`src/rtl/uart_cpu_core_if.sv`:
```
// Bus bundle between uart_cpu_core and its surroundings: instruction ROM,
// uart_rx/uart_tx byte handshakes, status flags and the debug register port.
interface uart_cpu_core_if #(
    parameter int DATA_W = 8,
    parameter int PC_W   = 8
);
    logic [PC_W-1:0]   instr_addr;
    logic [15:0]       instr_data;
    logic              rx_valid;
    logic [7:0]        rx_data;
    logic              tx_valid;
    logic [7:0]        tx_data;
    logic              tx_ready;
    logic              halted;
    logic              rx_overflow;
    logic [1:0]        dbg_sel;
    logic [DATA_W-1:0] dbg_data;

    modport master (
        output instr_addr,
        input  instr_data,
        input  rx_valid,
        input  rx_data,
        output tx_valid,
        output tx_data,
        input  tx_ready,
        output halted,
        output rx_overflow,
        input  dbg_sel,
        output dbg_data
    );

    modport slave (
        input  instr_addr,
        output instr_data,
        output rx_valid,
        output rx_data,
        input  tx_valid,
        input  tx_data,
        output tx_ready,
        input  halted,
        input  rx_overflow,
        output dbg_sel,
        input  dbg_data
    );
endinterface

```
`src/rtl/uart_cpu_core.sv`:
```
// Multi-cycle 4-register CPU core: FETCH/EXEC state machine, receive FIFO
// feeding IN, handshaked OUT towards the transmitter, jumps and HALT.
module uart_cpu_core #(
    parameter int DATA_W   = 8,
    parameter int PC_W     = 8,
    parameter int RX_DEPTH = 4
) (
    input logic             clk,
    input logic             rst,
    uart_cpu_core_if.master bus
);
    localparam int PTR_W = $clog2(RX_DEPTH);
    localparam int CNT_W = PTR_W + 1;
    localparam logic [CNT_W-1:0] DEPTH_C = CNT_W'(RX_DEPTH);

    localparam logic [3:0] OP_NOP  = 4'h0;
    localparam logic [3:0] OP_ADD  = 4'h1;
    localparam logic [3:0] OP_SUB  = 4'h2;
    localparam logic [3:0] OP_AND  = 4'h3;
    localparam logic [3:0] OP_OR   = 4'h4;
    localparam logic [3:0] OP_XOR  = 4'h5;
    localparam logic [3:0] OP_LDI  = 4'h6;
    localparam logic [3:0] OP_ADDI = 4'h7;
    localparam logic [3:0] OP_IN   = 4'h8;
    localparam logic [3:0] OP_OUT  = 4'h9;
    localparam logic [3:0] OP_JZ   = 4'hA;
    localparam logic [3:0] OP_JMP  = 4'hB;
    localparam logic [3:0] OP_HALT = 4'hF;

    typedef enum logic [2:0] {
        S_FETCH,
        S_EXEC,
        S_WAIT_IN,
        S_WAIT_OUT,
        S_HALT
    } state_t;

    state_t            state_q, state_d;
    logic [PC_W-1:0]   pc_q, pc_d;
    logic [15:0]       ir_q;
    logic [DATA_W-1:0] regs [4];
    logic              tx_valid_q;
    logic [7:0]        tx_data_q;
    logic              halted_q;
    logic              ovf_q;

    logic [7:0]        fifo_mem [RX_DEPTH];
    logic [PTR_W-1:0]  rd_ptr_q, wr_ptr_q;
    logic [CNT_W-1:0]  count_q;

    logic              ir_load, reg_we, pop, push, tx_load, tx_clr, halt_set;
    logic [DATA_W-1:0] reg_wd;

    logic [3:0]        op;
    logic [1:0]        rd, rs;
    logic [DATA_W-1:0] imm_d;
    logic [PC_W-1:0]   imm_pc;
    logic              fifo_empty;
    logic [DATA_W-1:0] fifo_head;

    function automatic logic [DATA_W-1:0] alu_result(
        input logic [3:0]        opc,
        input logic [DATA_W-1:0] a,
        input logic [DATA_W-1:0] b,
        input logic [DATA_W-1:0] imm
    );
        case (opc)
            OP_ADD:  alu_result = a + b;
            OP_SUB:  alu_result = a - b;
            OP_AND:  alu_result = a & b;
            OP_OR:   alu_result = a | b;
            OP_XOR:  alu_result = a ^ b;
            OP_LDI:  alu_result = imm;
            OP_ADDI: alu_result = a + imm;
            default: alu_result = a;
        endcase
    endfunction

    assign op         = ir_q[15:12];
    assign rd         = ir_q[11:10];
    assign rs         = ir_q[9:8];
    assign imm_d      = DATA_W'(ir_q[7:0]);
    assign imm_pc     = PC_W'(ir_q[7:0]);
    assign fifo_empty = (count_q == '0);
    assign fifo_head  = DATA_W'(fifo_mem[rd_ptr_q]);

    // A full FIFO still accepts a byte when the core pops in the same cycle.
    assign push = bus.rx_valid && ((count_q < DEPTH_C) || pop);

    always_ff @(posedge clk or posedge rst) begin
        if (rst) state_q <= S_FETCH;
        else     state_q <= state_d;
    end

    always_comb begin
        state_d  = state_q;
        pc_d     = pc_q;
        ir_load  = 1'b0;
        reg_we   = 1'b0;
        reg_wd   = '0;
        pop      = 1'b0;
        tx_load  = 1'b0;
        tx_clr   = 1'b0;
        halt_set = 1'b0;
        case (state_q)
            S_FETCH: begin
                ir_load = 1'b1;
                pc_d    = pc_q + PC_W'(1);
                state_d = S_EXEC;
            end
            S_EXEC: begin
                state_d = S_FETCH;
                case (op)
                    OP_ADD, OP_SUB, OP_AND, OP_OR, OP_XOR, OP_LDI, OP_ADDI: begin
                        reg_we = 1'b1;
                        reg_wd = alu_result(op, regs[rd], regs[rs], imm_d);
                    end
                    OP_IN: begin
                        if (!fifo_empty) begin
                            pop    = 1'b1;
                            reg_we = 1'b1;
                            reg_wd = fifo_head;
                        end else begin
                            state_d = S_WAIT_IN;
                        end
                    end
                    OP_OUT: begin
                        tx_load = 1'b1;
                        state_d = S_WAIT_OUT;
                    end
                    OP_JZ:  if (regs[rd] == '0) pc_d = imm_pc;
                    OP_JMP: pc_d = imm_pc;
                    OP_HALT: begin
                        halt_set = 1'b1;
                        state_d  = S_HALT;
                    end
                    default: ;
                endcase
            end
            S_WAIT_IN: begin
                if (!fifo_empty) begin
                    pop     = 1'b1;
                    reg_we  = 1'b1;
                    reg_wd  = fifo_head;
                    state_d = S_FETCH;
                end
            end
            S_WAIT_OUT: begin
                if (tx_valid_q && bus.tx_ready) begin
                    tx_clr  = 1'b1;
                    state_d = S_FETCH;
                end
            end
            S_HALT:  state_d = S_HALT;
            default: state_d = S_FETCH;
        endcase
    end

    always_ff @(posedge clk or posedge rst) begin
        if (rst) begin
            pc_q       <= '0;
            ir_q       <= '0;
            tx_valid_q <= 1'b0;
            tx_data_q  <= '0;
            halted_q   <= 1'b0;
            for (int i = 0; i < 4; i++) regs[i] <= '0;
        end else begin
            pc_q <= pc_d;
            if (ir_load) ir_q <= bus.instr_data;
            if (reg_we)  regs[rd] <= reg_wd;
            if (tx_load) begin
                tx_valid_q <= 1'b1;
                tx_data_q  <= regs[rs][7:0];
            end else if (tx_clr) begin
                tx_valid_q <= 1'b0;
            end
            if (halt_set) halted_q <= 1'b1;
        end
    end

    // Receive FIFO control; storage below is left unreset since count gates it.
    always_ff @(posedge clk or posedge rst) begin
        if (rst) begin
            rd_ptr_q <= '0;
            wr_ptr_q <= '0;
            count_q  <= '0;
            ovf_q    <= 1'b0;
        end else begin
            if (push) wr_ptr_q <= wr_ptr_q + PTR_W'(1);
            if (pop)  rd_ptr_q <= rd_ptr_q + PTR_W'(1);
            if (push && !pop)      count_q <= count_q + CNT_W'(1);
            else if (pop && !push) count_q <= count_q - CNT_W'(1);
            if (bus.rx_valid && !push) ovf_q <= 1'b1;
        end
    end

    always_ff @(posedge clk) begin
        if (push) fifo_mem[wr_ptr_q] <= bus.rx_data;
    end

    assign bus.instr_addr  = pc_q;
    assign bus.tx_valid    = tx_valid_q;
    assign bus.tx_data     = tx_data_q;
    assign bus.halted      = halted_q;
    assign bus.rx_overflow = ovf_q;
    assign bus.dbg_data    = regs[bus.dbg_sel];
endmodule

```
`src/flat_wrapper.sv`:
```
// flat-port wrapper written by rule: the top's interface ports become plain ports
module uart_cpu_core_flat 
#(
    parameter int DATA_W   = 8,
    parameter int PC_W     = 8,
    parameter int RX_DEPTH = 4
)
  (clk, rst, bus_instr_addr, bus_instr_data, bus_rx_valid, bus_rx_data, bus_tx_valid, bus_tx_data, bus_tx_ready, bus_halted, bus_rx_overflow, bus_dbg_sel, bus_dbg_data);
  uart_cpu_core_if #(.DATA_W(DATA_W), .PC_W(PC_W)) bus_i ();
  input logic clk;
  input logic rst;
  output wire logic [$bits(bus_i.instr_addr)-1:0] bus_instr_addr;
  input wire logic [$bits(bus_i.instr_data)-1:0] bus_instr_data;
  input wire logic [$bits(bus_i.rx_valid)-1:0] bus_rx_valid;
  input wire logic [$bits(bus_i.rx_data)-1:0] bus_rx_data;
  output wire logic [$bits(bus_i.tx_valid)-1:0] bus_tx_valid;
  output wire logic [$bits(bus_i.tx_data)-1:0] bus_tx_data;
  input wire logic [$bits(bus_i.tx_ready)-1:0] bus_tx_ready;
  output wire logic [$bits(bus_i.halted)-1:0] bus_halted;
  output wire logic [$bits(bus_i.rx_overflow)-1:0] bus_rx_overflow;
  input wire logic [$bits(bus_i.dbg_sel)-1:0] bus_dbg_sel;
  output wire logic [$bits(bus_i.dbg_data)-1:0] bus_dbg_data;
  assign bus_instr_addr = bus_i.instr_addr;
  assign bus_i.instr_data = bus_instr_data;
  assign bus_i.rx_valid = bus_rx_valid;
  assign bus_i.rx_data = bus_rx_data;
  assign bus_tx_valid = bus_i.tx_valid;
  assign bus_tx_data = bus_i.tx_data;
  assign bus_i.tx_ready = bus_tx_ready;
  assign bus_halted = bus_i.halted;
  assign bus_rx_overflow = bus_i.rx_overflow;
  assign bus_i.dbg_sel = bus_dbg_sel;
  assign bus_dbg_data = bus_i.dbg_data;
  uart_cpu_core #(.DATA_W(DATA_W), .PC_W(PC_W), .RX_DEPTH(RX_DEPTH)) u_core (.clk(clk), .rst(rst), .bus(bus_i));
endmodule
```
`config.mk`:
```
export PLATFORM = asap7
export DESIGN_NAME = uart_cpu_core_flat
export DESIGN_NICKNAME = d
export VERILOG_FILES = /design/src/rtl/uart_cpu_core_if.sv /design/src/rtl/uart_cpu_core.sv /design/src/flat_wrapper.sv
export SDC_FILE = /design/constraint.sdc
export NUM_CORES = 1
export LEC_CHECK = 0
export BUFFER_PORTS_ARGS = -buffer_cell BUFx2_ASAP7_75t_R
export CELL_PAD_IN_SITES_DETAIL_PLACEMENT = 1
export CELL_PAD_IN_SITES_GLOBAL_PLACEMENT = 2
export CORE_UTILIZATION = 41
export CORNER = BC
export DETAILED_ROUTE_END_ITERATION = 16
export PLACE_DENSITY = 0.88
export SLEW_MARGIN = 20
export SYNTH_ARGS = -nofsm -noshare
export SYNTH_HDL_FRONTEND = slang
export SYNTH_SLANG_ARGS = --single-unit
export TNS_END_PERCENT = 1
```
`constraint.sdc`:
```
# times in ps, capacitances in fF
create_clock -name clk -period 510 [get_ports clk]
set_input_delay 25.5 -clock clk [delete_from_list [all_inputs] [get_ports clk]]
set_output_delay 25.5 -clock clk [all_outputs]
set_load 0.5 [all_outputs]
```
`asap7_excerpts/config.mk`:
```
# Excerpt of asap7/config.mk
# The design's config.mk overrides what is set with ?=.
export DONT_USE_CELLS          = *x1p*_ASAP7* *xp*_ASAP7*
export DONT_USE_CELLS          += SDF* ICG*
export IO_PLACER_H             ?= M4
export IO_PLACER_V             ?= M5
export PLACE_DENSITY ?= 0.60
export MIN_ROUTING_LAYER       ?= M2
export MIN_CLK_ROUTING_LAYER   ?= M4
export MAX_ROUTING_LAYER       ?= M7
```
`asap7_excerpts/tech.lef`:
```
# Excerpt of asap7/lef/asap7_tech_1x_201209.lef
LAYER M1
  TYPE ROUTING ;
  DIRECTION VERTICAL ;
  PITCH 0.036 ;
  WIDTH 0.018 ;
END M1
LAYER M2
  TYPE ROUTING ;
  DIRECTION HORIZONTAL ;
  WIDTH 0.018 ;
  PITCH 0.045 0.036 ;
END M2
LAYER M3
  TYPE ROUTING ;
  DIRECTION VERTICAL ;
  PITCH 0.036 ;
  WIDTH 0.018 ;
END M3
LAYER M4
  TYPE ROUTING ;
  DIRECTION HORIZONTAL ;
  PITCH 0.048 ;
  WIDTH 0.024 ;
END M4
LAYER M5
  TYPE ROUTING ;
  DIRECTION VERTICAL ;
  PITCH 0.048 ;
  WIDTH 0.024 ;
END M5
LAYER M6
  TYPE ROUTING ;
  DIRECTION HORIZONTAL ;
  PITCH 0.064 ;
  WIDTH 0.032 ;
END M6
LAYER M7
  TYPE ROUTING ;
  DIRECTION VERTICAL ;
  PITCH 0.064 ;
  WIDTH 0.032 ;
  TYPE ROUTING ;
  DIRECTION VERTICAL ;
END M7
# Excerpt of asap7/lef/asap7sc7p5t_28_R_1x_220121a.lef
SITE asap7sc7p5t
  CLASS CORE ;
  SIZE 0.054 BY 0.270 ;
END asap7sc7p5t
```
`asap7_excerpts/setRC.tcl`:
```
# Excerpt of asap7/setRC.tcl
# kohm/um and fF/um, for estimates until the routed wires are extracted.
set_layer_rc -layer M2 -resistance 4.62311E-02 -capacitance 1.84542E-01
set_layer_rc -layer M3 -resistance 3.63251E-02 -capacitance 1.53955E-01
set_layer_rc -layer M4 -resistance 2.03083E-02 -capacitance 1.89434E-01
set_layer_rc -layer M5 -resistance 1.93005E-02 -capacitance 1.71593E-01
set_layer_rc -layer M6 -resistance 1.18619E-02 -capacitance 1.76146E-01
set_layer_rc -layer M7 -resistance 1.25311E-02 -capacitance 1.47030E-01
set_wire_rc -signal -resistance 3.23151E-02 -capacitance 1.73323E-01
set_wire_rc -clock -resistance 5.13971E-02 -capacitance 1.44549E-01
```
`asap7_excerpts/cells.lib`:
```
/* Parts of the Liberty data used for synthesis and timing (excerpt, values as in the source). It
   holds, for a selection of cell families, the type with the most instances after synthesis of run
   1. Some cells of the worst setup path after layout of run 1 are included. Some of that path's
   arcs have their delay table, in full. Of an arc's conditions, only those that set its delay on
   the path are kept. All files have the units and conditions of the first. Other cells, attributes
   and tables are omitted. */
/* asap7/lib/NLDM/asap7sc7p5t_AO_RVT_FF_nldm_211120.lib.gz */
library (asap7sc7p5t_AO_RVT_FF_nldm_211120) {
  delay_model : table_lookup;
  capacitive_load_unit (1,ff);
  leakage_power_unit : "1pW";
  time_unit : "1ps";
  voltage_unit : "1V";
  nom_temperature : 0;
  nom_voltage : 0.77;
  operating_conditions (PVT_0P77V_0C) {
    process : 1;
    temperature : 0;
    voltage : 0.77;
  }
  cell (AO21x1_ASAP7_75t_R) {
    area : 0.08748;
    leakage_power () {
      value : 82.0151;
    }
    pin (Y) {
      direction : output;
      function : "(A1 * A2) + (B)";
    }
    pin (A1) {
      direction : input;
      capacitance : 0.620008;
      rise_capacitance : 0.620008;
      fall_capacitance : 0.611597;
    }
    pin (A2) {
      direction : input;
      capacitance : 0.634173;
      rise_capacitance : 0.634173;
      fall_capacitance : 0.634001;
    }
    pin (B) {
      direction : input;
      capacitance : 0.634463;
      rise_capacitance : 0.626818;
      fall_capacitance : 0.634463;
    }
  }
}
/* asap7/lib/NLDM/asap7sc7p5t_INVBUF_RVT_FF_nldm_220122.lib.gz */
library (asap7sc7p5t_INVBUF_RVT_FF_nldm_211120) {
  cell (INVx1_ASAP7_75t_R) {
    area : 0.04374;
    leakage_power () {
      value : 32.6162;
    }
    pin (Y) {
      direction : output;
      function : "!A";
    }
    pin (A) {
      direction : input;
      capacitance : 0.683716;
      rise_capacitance : 0.683678;
      fall_capacitance : 0.683716;
    }
  }
}
/* asap7/lib/NLDM/asap7sc7p5t_OA_RVT_FF_nldm_211120.lib.gz */
library (asap7sc7p5t_OA_RVT_FF_nldm_211120) {
  lu_table_template (delay_template_7x7_x1) {
    variable_1 : input_net_transition;
    variable_2 : total_output_net_capacitance;
  }
  cell (OAI22x1_ASAP7_75t_R) {
    area : 0.1458;
    pin (Y) {
      direction : output;
      function : "(!A1 * !A2) + (!B1 * !B2)";
      timing () {
        related_pin : "B2";
        timing_sense : negative_unate;
        timing_type : combinational;
        when : "(A1 * !A2 * !B1)";
        cell_fall (delay_template_7x7_x1) {
          index_1 ("5, 10, 20, 40, 80, 160, 320");
          index_2 ("0.72, 1.44, 2.88, 5.76, 11.52, 23.04, 46.08");
          values ( \
            "7.138, 8.64791, 11.601, 17.3813, 28.8699, 51.8426, 97.6428", \
            "8.05121, 9.60225, 12.5461, 18.3949, 29.9294, 52.8797, 98.694", \
            "9.33933, 11.1408, 14.4148, 20.351, 31.867, 54.8849, 100.762", \
            "11.217, 13.3483, 17.1957, 23.9078, 35.9585, 59.0341, 104.785", \
            "13.4146, 16.1956, 21.0036, 29.1078, 42.8369, 67.1566, 112.985", \
            "15.5015, 19.2701, 25.5881, 36.1023, 52.9965, 80.8047, 128.96", \
            "16.3997, 21.442, 30.1038, 44.0085, 65.7968, 100.239, 155.761" \
          );
        }
      }
    }
    pin (A1) {
      direction : input;
      capacitance : 1.19764;
      rise_capacitance : 1.18129;
      fall_capacitance : 1.19764;
    }
    pin (A2) {
      direction : input;
      capacitance : 1.33519;
      rise_capacitance : 1.33519;
      fall_capacitance : 1.33423;
    }
    pin (B1) {
      direction : input;
      capacitance : 1.10439;
      rise_capacitance : 1.10301;
      fall_capacitance : 1.10439;
    }
    pin (B2) {
      direction : input;
      capacitance : 1.24926;
      rise_capacitance : 1.24926;
      fall_capacitance : 1.23281;
    }
  }
}
/* asap7/lib/NLDM/asap7sc7p5t_SIMPLE_RVT_FF_nldm_211120.lib.gz */
library (asap7sc7p5t_SIMPLE_RVT_FF_nldm_250407) {
  lu_table_template (delay_template_7x7) {
    variable_1 : input_net_transition;
    variable_2 : total_output_net_capacitance;
  }
  cell (FAx1_ASAP7_75t_R) {
    area : 0.20412;
    pin (CON) {
      direction : output;
      function : "(!A * !B) + (!A * !CI) + (!B * !CI)";
      timing () {
        related_pin : "CI";
        timing_sense : negative_unate;
        timing_type : combinational;
        when : "(!A * B)";
        cell_rise (delay_template_7x7) {
          index_1 ("5, 10, 20, 40, 80, 160, 320");
          index_2 ("0.72, 1.44, 2.88, 5.76, 11.52, 23.04, 46.08");
          values ( \
            "13.4748, 17.357, 24.9282, 39.8634, 69.5852, 128.93, 247.564", \
            "14.9002, 18.8075, 26.4331, 41.4159, 71.1427, 130.533, 249.192", \
            "17.9819, 21.8717, 29.5052, 44.5427, 74.3594, 133.754, 252.422", \
            "23.0376, 27.7676, 35.8551, 50.8996, 80.7694, 140.195, 258.893", \
            "29.8491, 36.0523, 46.5197, 63.7903, 93.7402, 153.196, 271.911", \
            "39.5308, 47.439, 60.9668, 83.2717, 119.301, 179.353, 298.026", \
            "53.6574, 63.7387, 81.1901, 110.409, 157.159, 230.078, 350.627" \
          );
        }
      }
    }
    pin (SN) {
      direction : output;
      function : "(A * B * !CI) + (A * !B * CI) + (!A * B * CI) + (!A * !B * !CI)";
    }
    pin (A) {
      direction : input;
      capacitance : 2.04328;
      rise_capacitance : 2.04328;
      fall_capacitance : 2.0414;
    }
    pin (B) {
      direction : input;
      capacitance : 2.24198;
      rise_capacitance : 2.23871;
      fall_capacitance : 2.24198;
    }
    pin (CI) {
      direction : input;
      capacitance : 1.65129;
      rise_capacitance : 1.64904;
      fall_capacitance : 1.65129;
    }
  }
  cell (NAND2x1_ASAP7_75t_R) {
    area : 0.08748;
    cell_leakage_power : 73.0228;
    leakage_power () {
      value : 73.0228;
    }
    pin (Y) {
      direction : output;
      function : "(!A) + (!B)";
    }
    pin (A) {
      direction : input;
      capacitance : 1.07898;
      rise_capacitance : 1.07898;
      fall_capacitance : 1.04531;
    }
    pin (B) {
      direction : input;
      capacitance : 1.08055;
      rise_capacitance : 1.07894;
      fall_capacitance : 1.08055;
    }
  }
}
/* asap7/lib/NLDM/asap7sc7p5t_SEQ_RVT_FF_nldm_220123.lib */
library (asap7sc7p5t_SEQ_RVT_FF_nldm_220123) {
  lu_table_template (delay_template_7x7) {
    variable_1 : input_net_transition;
    variable_2 : total_output_net_capacitance;
  }
  cell (DFFASRHQNx1_ASAP7_75t_R) {
    area : 0.37908;
    leakage_power () {
      value : 190.671;
    }
    pin (QN) {
      direction : output;
      function : "IQN";
      timing () {
        related_pin : "CLK";
        timing_sense : non_unate;
        timing_type : rising_edge;
        cell_rise (delay_template_7x7) {
          index_1 ("5, 10, 20, 40, 80, 160, 320");
          index_2 ("0.72, 1.44, 2.88, 5.76, 11.52, 23.04, 46.08");
          values ( \
            "36.9439, 40.4758, 46.3054, 55.9834, 72.4464, 103.23, 163.707", \
            "38.459, 42.001, 47.8334, 57.5094, 74.0094, 104.727, 165.441", \
            "41.1668, 44.7092, 50.5411, 60.2201, 76.7139, 107.432, 168.159", \
            "45.1073, 48.6359, 54.4694, 64.1477, 80.6348, 111.372, 172.001", \
            "50.24, 53.786, 59.6159, 69.2883, 85.7843, 116.456, 177.253", \
            "56.9003, 60.432, 66.263, 75.9417, 92.3965, 123.158, 183.723", \
            "64.9872, 68.507, 74.3301, 83.9773, 100.474, 131.281, 191.669" \
          );
        }
      }
    }
    pin (CLK) {
      direction : input;
      capacitance : 0.503152;
      rise_capacitance : 0.503152;
      fall_capacitance : 0.502958;
    }
    pin (D) {
      direction : input;
      capacitance : 0.623429;
      rise_capacitance : 0.623429;
      fall_capacitance : 0.620511;
    }
    pin (RESETN) {
      direction : input;
      capacitance : 0.802909;
      rise_capacitance : 0.802909;
      fall_capacitance : 0.800303;
    }
    pin (SETN) {
      direction : input;
      capacitance : 1.16446;
      rise_capacitance : 1.16211;
      fall_capacitance : 1.16446;
    }
    ff (IQN,IQNN) {
      clear : "!SETN";
      clocked_on : "CLK";
      next_state : "!D";
      preset : "!RESETN";
    }
  }
}
```
== Yosys cells after proc, flatten, opt, wreduce, memory -nomap -nowiden ==
Memory sizes are Yosys's and may differ from the RTL's.
Cells that the tools add are included.

* Reduce and logical (&&, ||, !) cells: 18
* Bitwise operators: 6
* $add $sub $neg: 8
* Equal/unequal tests: 20
* Order comparisons: 5
* Mux-type cells: 42

{| class="wikitable"
|+ Operators by type and width
! kind !! count
|-
| 8-bit two-way mux || 9
|-
| 8-bit case mux with 2 select lines || 4
|-
| 8-bit case mux with 7 select lines || 1
|-
| 8-bit binary-select mux with 2-bit select || 3
|-
| 32-bit bitwise mux || 1
|-
| 4-bit == test (second input constant) || 5
|-
| 8-bit adder || 2
|-
| 8-bit demux with 2-bit select || 1
|-
| 4-bit by 3-bit == test with 1-bit output (second input constant) || 4
|-
| 3-bit case mux with 5 select lines || 1
|-
| 1-bit two-way mux || 13
|-
| 3-bit two-way mux || 4
|-
| 3-bit greater-or-equal comparator (second input constant) || 3
|-
| 2-bit inverter with 3-bit output || 3
|-
| 3-bit case mux with 3 select lines || 1
|-
| 8-bit by 1-bit adder with 8-bit output (second input constant) || 1
|-
| 8-bit AND || 1
|-
| 4-bit by 2-bit == test with 1-bit output (second input constant) || 2
|-
| 8-bit logical NOT || 1
|-
| 8-bit OR || 1
|-
| 8-bit subtractor || 1
|-
| 8-bit bitwise XOR || 1
|-
| 7-bit OR reduction || 1
|-
| 3-bit by 2-bit == test with 1-bit output (second input constant) || 2
|-
| other kinds (20) || 33
|}

* Flip-flop bits (word level): 77
* Input port bits: 30
* RAM bits: 32
* Output and inout bits: 27
* Word-level logic and storage cells: 114
* Memories kept: 1

{| class="wikitable"
|+ Memory list
! name !! depth !! width !! rd ports !! clocked after Yosys merged registers in !! write ports !! RTL line !! source
|-
| u_core.fifo_mem || 4 || 8 || 1 || 0 || 1 || uart_cpu_core.sv:47 || <nowiki>logic [7:0] fifo_mem [RX_DEPTH];</nowiki>
|}

== Logic depth before layout (Yosys ltp) ==
Gate-level depths: netlist of run 1.

* Word-level depth: 10
* Mapped depth: 18
* Depth with buffers taken out: 15

== Least setup slack after synthesis of run 1 ==
Ideal clock, no wire load.

* Path kind: register to register
* From: reg u_core.ir_q[11]
* To: reg u_core.regs[23] (netlist bit)
* Library setup time: 7.4 ps
* Required time: 502.6 ps
* Stages on the path, launching flop included: 18
* Arrival time: 380.5 ps
* Clock period less this slack: 387.9 ps
* Buffers on the path: 3
* Slack: 122.1 ps
* Cell sequence: DFFASRHQNx1 > BUFx2 > BUFx2 > BUFx2 > OA211x2 > AO21x1 > INVx1 > NOR2x1 > FAx1 > INVx1 > FAx1 > INVx1 > OA31x2 > AO221x2 > NAND2x1 > OA222x2 > AND4x2 > OAI22x1

* Word-level cells in the longest chain between the ends: 9
* Elaborated cells between the ends (all ways): 19
* Those cells by class: add/sub (3); order compare (2); mux (9); bitwise (4); reduce/logical (1)

{| class="wikitable"
|+ Ends and longest elaborated chain
! what !! RTL line !! source
|-
| from (decl) || uart_cpu_core.sv:40 || <nowiki>logic [15:0] ir_q;</nowiki>
|-
| from (signal assigned) || uart_cpu_core.sv:169 || <nowiki>if (ir_load) ir_q <= bus.instr_data;</nowiki>
|-
| 2-bit inverter with 3-bit output (not written as such) (*) || uart_cpu_core.sv:116, uart_cpu_core.sv:170 ||
|-
| 8-bit binary-select mux with 2-bit select || uart_cpu_core.sv:116 || <nowiki>reg_wd = alu_result(op, regs[rd], regs[rs], imm_d);</nowiki>
|-
| 8-bit two-way mux (not written as such) (2 in a row) || uart_cpu_core.sv:116 ||
|-
| 8-bit adder (tied with other cells) || uart_cpu_core.sv:74 || <nowiki>OP_ADDI: alu_result = a + imm;</nowiki>
|-
| 8-bit case mux with 7 select lines || uart_cpu_core.sv:67 || <nowiki>case (opc)</nowiki>
|-
| 8-bit case mux with 2 select lines || uart_cpu_core.sv:113 || <nowiki>case (op)</nowiki>
|-
| 8-bit case mux with 2 select lines || uart_cpu_core.sv:105 || <nowiki>case (state_q)</nowiki>
|-
| 32-bit bitwise mux (*) || uart_cpu_core.sv:170 || <nowiki>if (reg_we) regs[rd] <= reg_wd;</nowiki>
|-
| to (signal, indexed assignment) || uart_cpu_core.sv:170 ||
|-
| to (decl) || uart_cpu_core.sv:41 || <nowiki>logic [DATA_W-1:0] regs [4];</nowiki>
|}

Mark *: on every way between the ends. The rest lies on a longest branch, timed or not. The select of a mux whose other input is x is not followed.
A chain may end at the register's enable or synchronous reset.

== Worst setup path in the final report of run 1 ==
* From: reg u_core.ir_q[12]
* To: reg u_core.regs[23] (netlist bit)

* Word-level cells in the longest chain between the ends: 5
* Elaborated cells between the ends (all ways): 15
* Those cells by class: eq/ne (8); mux (6); reduce/logical (1)

{| class="wikitable"
|+ Ends and longest elaborated chain
! what !! RTL line
|-
| 4-bit by 3-bit == test with 1-bit output (tied with other cells) || uart_cpu_core.sv:67, uart_cpu_core.sv:113
|-
| 8-bit case mux with 7 select lines / 7-bit OR reduction (equally long branches) || uart_cpu_core.sv:67, uart_cpu_core.sv:113
|-
| 8-bit case mux with 2 select lines || uart_cpu_core.sv:113
|-
| 8-bit case mux with 2 select lines || uart_cpu_core.sv:105
|-
| 32-bit bitwise mux || uart_cpu_core.sv:170
|}

Parallel ways exist; a longest one is shown, timed or not.

== Use of the excerpt's cells after synthesis of run 1 ==
{| class="wikitable"
|+ Cells by type
! cell type !! count !! area (sq um)
|-
| AO21x1 || 103 || 9.010
|-
| NAND2x1 || 96 || 8.398
|-
| INVx1 || 91 || 3.980
|-
| DFFASRHQNx1 || 77 || 29.189
|-
| OAI22x1 || 6 || 0.875
|-
| FAx1 || 3 || 0.612
|-
| other types (40) || 510 || 61.076
|-
| total || 886 || 113.141
|}

== Slew, load and delay along the final worst setup path of run 1 ==
Extracted parasitics: loads include the wires, and delays are computed at the effective capacitance, not at the whole load.

* Path kind: register to register
* Launch clock arrival: 50.3 ps

{| class="wikitable"
|+ Arc by arc
! cell type !! pins !! transitions !! wire delay to the input (ps) !! input slew (ps) !! fanout !! load (fF) !! cell delay (ps) !! output arrival (ps)
|-
| DFFASRHQNx1 || CLK to QN || rise to rise || 0.0 || 24.6 || 10 || 8.31 || 68.0 || 118.3
|-
| INVx1 || A to Y || rise to fall || 0.6 || 60.5 || 4 || 2.95 || 21.6 || 140.6
|-
| OR4x1 || B to Y || fall to fall || 0.1 || 27.9 || 9 || 7.73 || 48.0 || 188.7
|-
| AND2x2 || B to Y || fall to fall || 0.9 || 47.0 || 3 || 2.32 || 26.2 || 215.8
|-
| AO21x1 || B to Y || fall to fall || 0.1 || 10.7 || 1 || 0.77 || 16.4 || 232.3
|-
| AO21x1 || A2 to Y || fall to fall || 0.1 || 8.0 || 1 || 2.29 || 18.6 || 251.0
|-
| FAx1 || B to CON || fall to rise || 0.1 || 15.1 || 1 || 0.79 || 18.2 || 269.3
|-
| INVx1 || A to Y || rise to fall || 0.1 || 28.2 || 3 || 3.02 || 16.4 || 285.8
|-
| FAx1 || CI to CON || fall to rise || 0.2 || 21.3 || 1 || 0.77 || 18.6 || 304.6
|-
| INVx1 || A to Y || rise to fall || 0.0 || 30.3 || 3 || 3.21 || 17.4 || 322.0
|-
| OA31x2 || B1 to Y || fall to fall || 0.3 || 22.8 || 1 || 0.65 || 23.4 || 345.7
|-
| AO221x2 || C to Y || fall to fall || 0.0 || 7.7 || 4 || 4.30 || 31.3 || 377.1
|-
| NAND2x1 || A to Y || fall to rise || 0.4 || 18.7 || 1 || 0.67 || 11.7 || 389.2
|-
| OA222x2 || B2 to Y || rise to rise || 0.1 || 12.0 || 1 || 0.69 || 25.5 || 414.8
|-
| AND4x2 || A to Y || rise to rise || 0.0 || 9.1 || 4 || 5.69 || 32.9 || 447.7
|-
| OAI22x1 || B2 to Y || rise to fall || 0.6 || 25.6 || 1 || 0.79 || 10.1 || 458.3
|}

* Arrival time: 458.4 ps
* Required time: 557.0 ps
* Slack: 98.6 ps

==> reports/summary.md, run 1 <==
Combinational family with the most area after synthesis: compound AO/OA/AOI/OAI gates. Post-CTS repair changed the size of 0 cells. The number of unique standard cell types used by synthesis is 46. Traced cell by cell, the critical path runs through INVx1 > OR4x1 > AND2x2 > AO21x1 > AO21x1 > FAx1 > INVx1 > FAx1 > INVx1 > OA31x2 > AO221x2 > NAND2x1 > OA222x2 > AND4x2 > OAI22x1. Entering global routing, the biggest net connects 42 pins.

The die is 18.61 µm tall. The portion of the post-synthesis area used by sequential elements is 0.3405. After the last flow step, the layout net total stands at 1052. Die outline area: 346.4 µm². The cell depth of the worst flop-to-flop path came out at 15.

In this run the count of I/O pins placed on the die edge is 57. The startpoint class of the critical path was a flop. The clock-pin slew on the worst setup and hold paths is 26 ps, and the signal arrival time at the worst endpoint is 458 ps. The tightest hold path in the finished design has a slack of 4.322 ps. The number of pins with negative max-slew slack in the final report came out at 0.

Prevailing post-synth register cell: DFFASRHQNx1_ASAP7_75t_R. For the hold violation total from the final report, the log shows 0. Between clock sinks in the finished design, the worst skew comes to 4.530 ps. The first-pass detailed-route iteration total came out at 4. The horizontal extent of the die is 18.61 µm.

Port buffering added 56 buffers. The number of violations of the max-capacitance limit is 0. The DRC violation count after routing came out at 0. By area the synthesized netlist is led by DFFASRHQNx1_ASAP7_75t_R (26%), DFFHQNx1_ASAP7_75t_R (8.2%), AO21x1_ASAP7_75t_R (8.0%). The ratio of total power to cell area was 3724 nW/µm². The most numerous cell on the critical path was INVx1_ASAP7_75t_R. The tools report the first-pass GRT wire length as 4.109 mm.

After detailed routing, the total wire length is 2.620 mm. On the critical path, the stage with the largest delay is an instance of DFFASRHQNx1_ASAP7_75t_R. Setup violations remaining at the end of the flow were counted as 0.

OpenSTA, run right after detailed placement, puts the worst setup slack at 104.8 ps. The warning count from the yosys run came out at 1. The worst setup path is captured at a flop. The run gives 109 as the total clock sinks. Share of the synthesized netlist area taken by xor and xnor gates: 0.01559. The achievable frequency was 2430 MHz; the initial DRC count was 133. The via-per-instance ratio is 7.408, and the total vias in the final route is 8489. Final total negative setup slack: 0 ps.

Of all nets on the critical path, the largest fanout is 10. Counting flops and latches in the post-synthesis netlist gives 109. The worst setup path is of the flop to flop kind.

Detailed placement finished with a half-perimeter wire length of 1.987 mm. At the later pin of the worst-skew pair, clock insertion delay measures 52 ps. The share of flip-flops with an asynchronous set or reset after synthesis was 0.7064.

The area of the mapped netlist is 113.1 µm². The logs give 0.6270 for the final weighted congestion in routability-driven placement and 98.56 ps for the worst setup slack after layout. Setup repair after global routing left no endpoint under its margin.

Simple-gate portion of the synthesized area: 0.2376. TritonCTS built the clock tree. The H-tree was split into 3 levels.

The floorplan core area was 273.0 µm²; the average footprint of a synthesized cell was 0.1277 µm². The repair_antennas step left the layout with diodes totalling 0. Summed over all layers, the global routing overflow is 0. The post-synthesis cell count is 886. The clock buffer count from CTS is 9, and the via count of the first global-routing pass is 7993. The adder and majority gate portion of the synthesized area works out to 0.006572.

The flow ran to the end, and the final reports show no timing, DRC or antenna violations. The layout cell share with drive strength beyond 1 came out at 0.3350. Starting density of the core: 0.4144. The part of the cycle the worst path needs was 0.8068; the maximum resistive drop on vdd was 2.135 mV. On the worst path, the slowest cell contributes a delay of 68 ps. The clock passes through at most 2 buffers. The logs give 557 ps for the worst path required time and 0.09277 for the overall routing resource usage. In this run the core area contains 61 standard-cell rows.

Relative to the synthesized area, the layout overhead comes to 10.99%. The area share of the largest cell type after synthesis works out to 0.2580. The remaining antenna violation count is 0. Fraction of the mapped netlist area in compound gates: 0.3232. The path class of the lowest-slack min-delay path is input pin to async pin. Summed over all instances, the cell type with the most area after synthesis is DFFASRHQNx1_ASAP7_75t_R. The master cell of the clock root buffer was BUFx4_ASAP7_75t_R. Average wire per cell in the routed design: 2.286 µm. The final critical delay including setup and external delays is 411.4 ps, and the transition time at the pin with the least slew margin is 202.6 ps. For the leakage power of the design, the log shows 77.88 nW. For the headroom to the max-slew limit, the log shows 0.3669.
flip-flops by register name, indices dropped and copies added, names as in the netlist, 2 cells and up:
register               cells
u_core.rd_ptr_q            2
u_core.bus.tx_data         8
u_core.wr_ptr_q            2
u_core.regs               32
u_core.state_q             3
u_core.ir_q               16
u_core.count_q             3
u_core.bus.instr_addr      8
u_core.fifo_mem           32
metal layers:
layer | global-route usage | wire [µm] | vias to the layer above
M5 | 0.02357 | 69 | 0
M2 | 0.2107 | 1003 | 4801
M4 | 0.01314 | 167 | 55
M1 | - | - | 3268
M6 | 0 | 0 | 0
M7 | 0 | 0 | -
M3 | 0.2025 | 1379 | 365
where the power goes:
group,total (mW),internal (mW),switching (mW)
clock network,0.214,0.0913,0.123
logic,0.0311,0.0124,0.0187
registers,0.222,0.222,0.000240
total,0.468,0.326,0.142
repair_timing:
action | 4_1_cts | 5_1_grt
endpoints found under the hold margin | 63 | 1
setup buffers | 0 | 0
hold buffers | 35 | 1
cell usage in the layout, fill, tap and decap left out, types with 7 or more instances in the layout:
cell | netlist | routed
TIEHIx1_ASAP7_75t_R | 1 | 77
AND2x2_ASAP7_75t_R | 39 | 39
AO21x1_ASAP7_75t_R | 103 | 103
OA211x2_ASAP7_75t_R | 50 | 50
NAND2x1_ASAP7_75t_R | 96 | 96
DFFASRHQNx1_ASAP7_75t_R | 77 | 77
AOI211x1_ASAP7_75t_R | 16 | 16
NOR2x1_ASAP7_75t_R | 62 | 62
AND4x1_ASAP7_75t_R | 8 | 8
BUFx2_ASAP7_75t_R | 47 | 92
AO32x1_ASAP7_75t_R | 8 | 8
OAI21x1_ASAP7_75t_R | 14 | 14
AND3x1_ASAP7_75t_R | 21 | 21
XNOR2x2_ASAP7_75t_R | 9 | 9
OR2x2_ASAP7_75t_R | 25 | 25
OR4x1_ASAP7_75t_R | 13 | 13
INVx1_ASAP7_75t_R | 91 | 90
BUFx3_ASAP7_75t_R | 1 | 8
BUFx4_ASAP7_75t_R | 0 | 9
DFFHQNx1_ASAP7_75t_R | 32 | 32
OR3x1_ASAP7_75t_R | 25 | 25
AOI22x1_ASAP7_75t_R | 7 | 7
AO211x2_ASAP7_75t_R | 13 | 13
OA21x2_ASAP7_75t_R | 68 | 68
through the flow:
| step | total power, mW | area [µm²] | instances | utilization |
|---|---|---|---|---|
| 5_1_grt | 0.4808 | 125.6 | 1146 | 0.4599 |
| 6_report | 0.4677 | 125.6 | 1146 | 0.4599 |
| 4_1_cts | 0.4702 | 125.5 | 1145 | 0.4597 |
| 2_1_floorplan | 0.2465 | 116.5 | 962 | - |
| 3_5_place_dp | 0.2558 | 120.4 | 1094 | 0.4411 |
| 3_3_place_gp | 0.2558 | 120.4 | 1094 | 0.4411 |
layout make-up:
| type | instances | area (µm²) |
|---|---|---|
| clock inverters | 5 | 0.9331 |
| flip-flops and latches | 109 | 38.52 |
| inverters | 94 | 4.243 |
| fillers | 1881 | 147.5 |
| tie cells | 77 | 3.368 |
| multi-input cells | 628 | 65.96 |
| clock buffers | 11 | 1.589 |
| well taps | 122 | 3.558 |
| repair buffers | 100 | 7.407 |
critical path: cells and delay by family, from the launching register on:
family	cells	cell delay (ps)
AND/OR/NAND/NOR	4	119
buffers and inverters	3	55
adder cells (fa/ha/maj)	2	37
flip-flops	1	68
AO/OA/AOI/OAI	6	125
synth_stat cells (all sizes together), types with 10 or more instances:
cell         n
OR2         25
DFFASRHQN   77
NOR2        62
OR4         14
AO211       13
OAI21       14
AND3        21
OR3         25
AO21       103
AND2        39
INV         94
OA21        68
AOI211      16
DFFHQN      32
BUF         54
OA211       50
NAND2       96
AND4        10
cell families after synthesis:
group | count (synthesis)
adders and majority gates | 4
other | 1
AOI/OAI and AO/OA | 314
DFF | 109
and+or+nand+nor | 299
xor gates and xnor gates | 11
buffers and inverters | 148
final timing paths:
| path | slack [ps] | endpoint | startpoint |
|---|---|---|---|
| setup / recovery | 99 | u_core.regs[23] | u_core.ir_q[12] |
| max in group asynchronous | 408 | u_core.regs[13] | rst |
| hold / removal | 4 | u_core.ir_q[2] | rst |
| setup reg to reg | 99 | u_core.regs[23] | u_core.ir_q[12] |
| hold reg to reg | 38 | u_core.bus.halted | u_core.bus.halted |
| min in group clk | 8 | u_core.ir_q[2] | bus_instr_data[2] |
(Power assumes the default switching activity.)
==> inputs of run 2 (changes only) <==
CORE_UTILIZATION = 37   (was 41)
PLACE_DENSITY = 0.84   (was 0.88)
clock period = 330 ps   (was 510 ps; I/O delays follow)
==> run 2 against run 1 <==
  * The flow now finishes with violations (hold timing, setup timing)
  * Sequential power rose by 55%
  * Clock skew hardly changed
  * Combinational power increased by 71%
  * Via count increased by 6.3%
  * Non-clock buffer count is 106 higher
  * First-iteration DRC count is 62% higher
  * Sequential cell count unchanged
  * Sequential share of layout area decreased by 2.2 points
  * Global-route usage down 0.57 points
  * Critical path depth did not move
  * Final cell count grew 9.8%
  * Core utilization decreased by 1.0 points
==> reports/summary.md, run 2 (synthesis gave the netlist of run 1 again) <==
The flow ran to the end, but the final reports show violations. The checks that failed: hold timing, setup timing. The critical path is of the flop to flop type.

Headroom to the max-slew limit: 0.6032 (+0.2363). The via count of the first global-routing pass was 8439 (+5.6%). The internal power of the cells was 0.5390 mW (+66%); the initial DRC count was 216 (+62%). TritonCTS built the clock tree. The starting density of the core was 0.3754 (-0.03899); the number of pins with negative max-slew slack in the final report was 0 (unchanged). The achievable frequency is 2768 MHz (+14%). The library cells used most frequently in the layout, excluding fill and tap cells, are BUFx2_ASAP7_75t_R (112), AO21x1_ASAP7_75t_R (100), NAND2x1_ASAP7_75t_R (96). The wire length after detailed routing is 2.725 mm (+4.0%). The worst setup slack after layout came out at -31.33 ps (-129.9 ps). The logs give 20 (+20) for the count of final setup violators and 1158 (+10%) for the net total in the final layout.

The setup slack of the worst register-to-register path was -31 ps (-130 ps); the ratio of total power to cell area was 5631 nW/µm² (+51%). Layout cell share with drive strength beyond 1: 0.4027 (+0.06769). The largest registers in the layout are u_core.fifo_mem (32), u_core.regs (32), u_core.ir_q (16). The run gives 379.7 µm² (+9.6%) as the die outline area.

The highest signal layer in the routed design is M5. The logs give 0.2237 mW (+58%) for the switching power total and -0.03240 ps (-4.354 ps) for the worst hold margin. The run gives 2.738 mV (+28%) as the maximum resistive drop on vdd. The tools report the floorplan core area as 301.4 µm² (+10%). The diode insertion count for antenna repair was 0 (unchanged). For the worst path required time, the log shows 377 ps (-180 ps). The horizontal extent of the die is 19.49 µm (+4.7%). The maximum fanout count along the critical path was 6 (-4). The transition time at the pin with the least slew margin was 127.0 ps (-75.61 ps); the leakage power of the design was 91.96 nW (+18%). Setup repair after global routing could not meet its margin everywhere.

The average wire per cell in the routed design was 2.166 µm (-5.3%). The via-per-instance ratio was 7.171 (-3.2%); the part of the cycle the worst path needs was 1.095 (+0.2882). Count of buffers inserted at the top-level ports: 56 (unchanged).

The first-pass detailed-route iteration total was 4 (unchanged); the hold violation total from the final report was 1 (+1). The number of violations of the max-capacitance limit was 0 (unchanged); the overflow left after global routing was 0 (unchanged). The die height is 19.49 µm (+4.7%). The final critical delay including setup and external delays was 361.3 ps (-50.12 ps). The cell depth of the worst flop-to-flop path works out to 15 (unchanged). For the HPWL reported at the end of detailed placement, the log shows 2.113 mm (+6.4%). The routed length on M4 was 151 µm (-9.6%); the maximum clock insertion buffer count was 2 (unchanged).

The clock-pin slew on the worst setup and hold paths came out at 26 ps (about the same). For the first-pass GRT wire length, the log shows 4.251 mm (+3.5%). The total clock sinks is 109 (unchanged), and the final setup skew is 4.574 ps (+0.04388 ps).

The number of inserted filler cells in the final layout was 2031 (+8.0%); the switching part of the total power was 0.2932 (-0.01029). The latest clock arrival within the worst-skew pair is 53 ps (about the same), and the cell row count is 64 (+4.9%). The endpoint identified for the worst register-to-register timing path is u_core.regs[23]. The total number of H-tree levels was 3 (unchanged). The startpoint class of the critical path was a flop. The run gives 0 (unchanged) as the DRC violation count after routing. The M2 wire length is 1.075 mm (+7.2%). The path class of the lowest-slack min-delay path is input pin to async pin.

The run gives 0.5873 (-6.3%) as the final weighted congestion in routability-driven placement. The tools report the total vias in the final route as 9021 (+6.3%). The tools report the launch point of the worst reg-to-reg path as u_core.ir_q[9].

The logs give 49 (+17%) for the maximum number of pins on one net before global-route repair and 408 ps (-50 ps) for the signal arrival time at the worst endpoint. For the final cell utilization of the core, the log shows 0.4494 (-0.01048). The tools report the number of placed I/O pins as 57 (unchanged).

Clock buffer count from CTS: 9 (unchanged). The M3 layer wire length in the routed design is 1.451 mm (+5.2%), and the remaining antenna violation count is 0 (unchanged). The worst setup path is captured at a flop.

Sequential power share: 0.450 (-0.025). The layout overhead on the synthesized area is 19.73%, and the overall routing resource usage is 0.08709 (-0.005684). Share of total power in combinational logic: 0.070 (+0.003). The most common cell after layout, fill and taps aside is BUFx2_ASAP7_75t_R.

The run gives 0.480 (+0.022) as the clock share of power. Clock tree synthesis selected as its root buffer the cell BUFx4_ASAP7_75t_R.
==> run 2: changes by cell type in the layout (fill, tap and decap cells not counted), moves of 2 or more <==
| cell | previous run | this run |
|---|---|---|
| OR3x1_ASAP7_75t_R | 25 | 23 |
| INVx5_ASAP7_75t_R | 1 | 3 |
| AND2x4_ASAP7_75t_R | 0 | 2 |
| BUFx3_ASAP7_75t_R | 8 | 87 |
| AO21x2_ASAP7_75t_R | 0 | 3 |
| OR3x2_ASAP7_75t_R | 0 | 2 |
| INVx3_ASAP7_75t_R | 2 | 0 |
| BUFx2_ASAP7_75t_R | 92 | 112 |
| AO21x1_ASAP7_75t_R | 103 | 100 |
| BUFx6f_ASAP7_75t_R | 0 | 6 |
| AND2x2_ASAP7_75t_R | 39 | 37 |
==> run 2: critical path, stage by stage (launching register included) <==
cell and delay (ps):
DFFASRHQNx1_ASAP7_75t_R 63, AND2x2_ASAP7_75t_R 25, AO211x2_ASAP7_75t_R 19, AND2x4_ASAP7_75t_R 15, AO32x1_ASAP7_75t_R 22, AO21x1_ASAP7_75t_R 20, FAx1_ASAP7_75t_R 17, INVx1_ASAP7_75t_R 16
FAx1_ASAP7_75t_R 18, INVx1_ASAP7_75t_R 12, OA31x2_ASAP7_75t_R 21, AO221x2_ASAP7_75t_R 31, NAND2x1_ASAP7_75t_R 10, OA222x2_ASAP7_75t_R 25, AND4x2_ASAP7_75t_R 32, OAI22x1_ASAP7_75t_R 10
==> run 2: area by class of cell <==
| cell class | instances | area, µm² | area share |
|---|---|---|---|
| Inverter | 94 | 4.257 | 0.03143 |
| Sequential cell | 109 | 38.52 | 0.2844 |
| Clock buffer | 12 | 1.968 | 0.01453 |
| Clock inverter | 4 | 0.6998 | 0.005166 |
| Timing Repair Buffer | 206 | 16.77 | 0.1238 |
| Tap cell | 128 | 3.732 | 0.02755 |
| Multi-Input combinational cell | 628 | 66.15 | 0.4883 |
| Tie cell | 77 | 3.368 | 0.02486 |
==> run 2: power by group through the flow <==
stage / clock (mW) / sequential (mW) / combinational [mW]
after global routing: 0.385 / 0.344 / 0.0565
after floorplan: 0 / 0.357 / 0.0242
after detailed placement: 0 / 0.356 / 0.0391
after global placement: 0 / 0.356 / 0.0390
final: 0.366 / 0.343 / 0.0531
after CTS: 0.371 / 0.343 / 0.0523
==> run 2: worst max path at each step <==
stage	startpoint	endpoint	slack [ps]	cells after the start
2_1_floorplan	u_core.ir_q[15]	u_core.regs[23]	-36	16
3_3_place_gp	u_core.ir_q[9]	u_core.regs[19]	-29	15
3_5_place_dp	u_core.ir_q[9]	u_core.regs[19]	-33	15
4_1_cts	u_core.ir_q[9]	u_core.regs[31]	-32	14
5_1_grt	u_core.ir_q[9]	u_core.regs[23]	-42	14
6_report	u_core.ir_q[9]	u_core.regs[23]	-31	15
==> run 2: repair_timing <==
item | 4_1_cts | 5_1_grt
pin swaps | 11 | 3
hold endpoints to repair | 83 | 3
setup endpoints to repair | 20 | 20
cloned | 0 | 0
setup buffers | 2 | 0
hold buffers | 54 | 2
resized for setup | 2 | 3
==> run 2: metrics by stage <==
stage / area (µm²) / total power, mW / instances / TNS [ps] / worst slack (ps)
3_5_place_dp: 128.4 / 0.3956 / 1184 / -468.0 / -32.58
4_1_cts: 135.2 / 0.7663 / 1256 / -510.3 / -32.00
2_1_floorplan: 116.7 / 0.3809 / 962 / -366.2 / -36.11
5_1_grt: 135.5 / 0.7847 / 1258 / -715.0 / -42.22
6_report: 135.5 / 0.7627 / 1258 / -515.3 / -31.33
3_3_place_gp: 128.4 / 0.3954 / 1184 / -412.7 / -28.70
==> run 2: per-layer routing <==
metal  track usage  vias up
M2          0.1977     5155
M5         0.01600        0
M7               0        -
M3          0.1918      339
M4         0.01379       48
M6               0        0
M1               -     3479
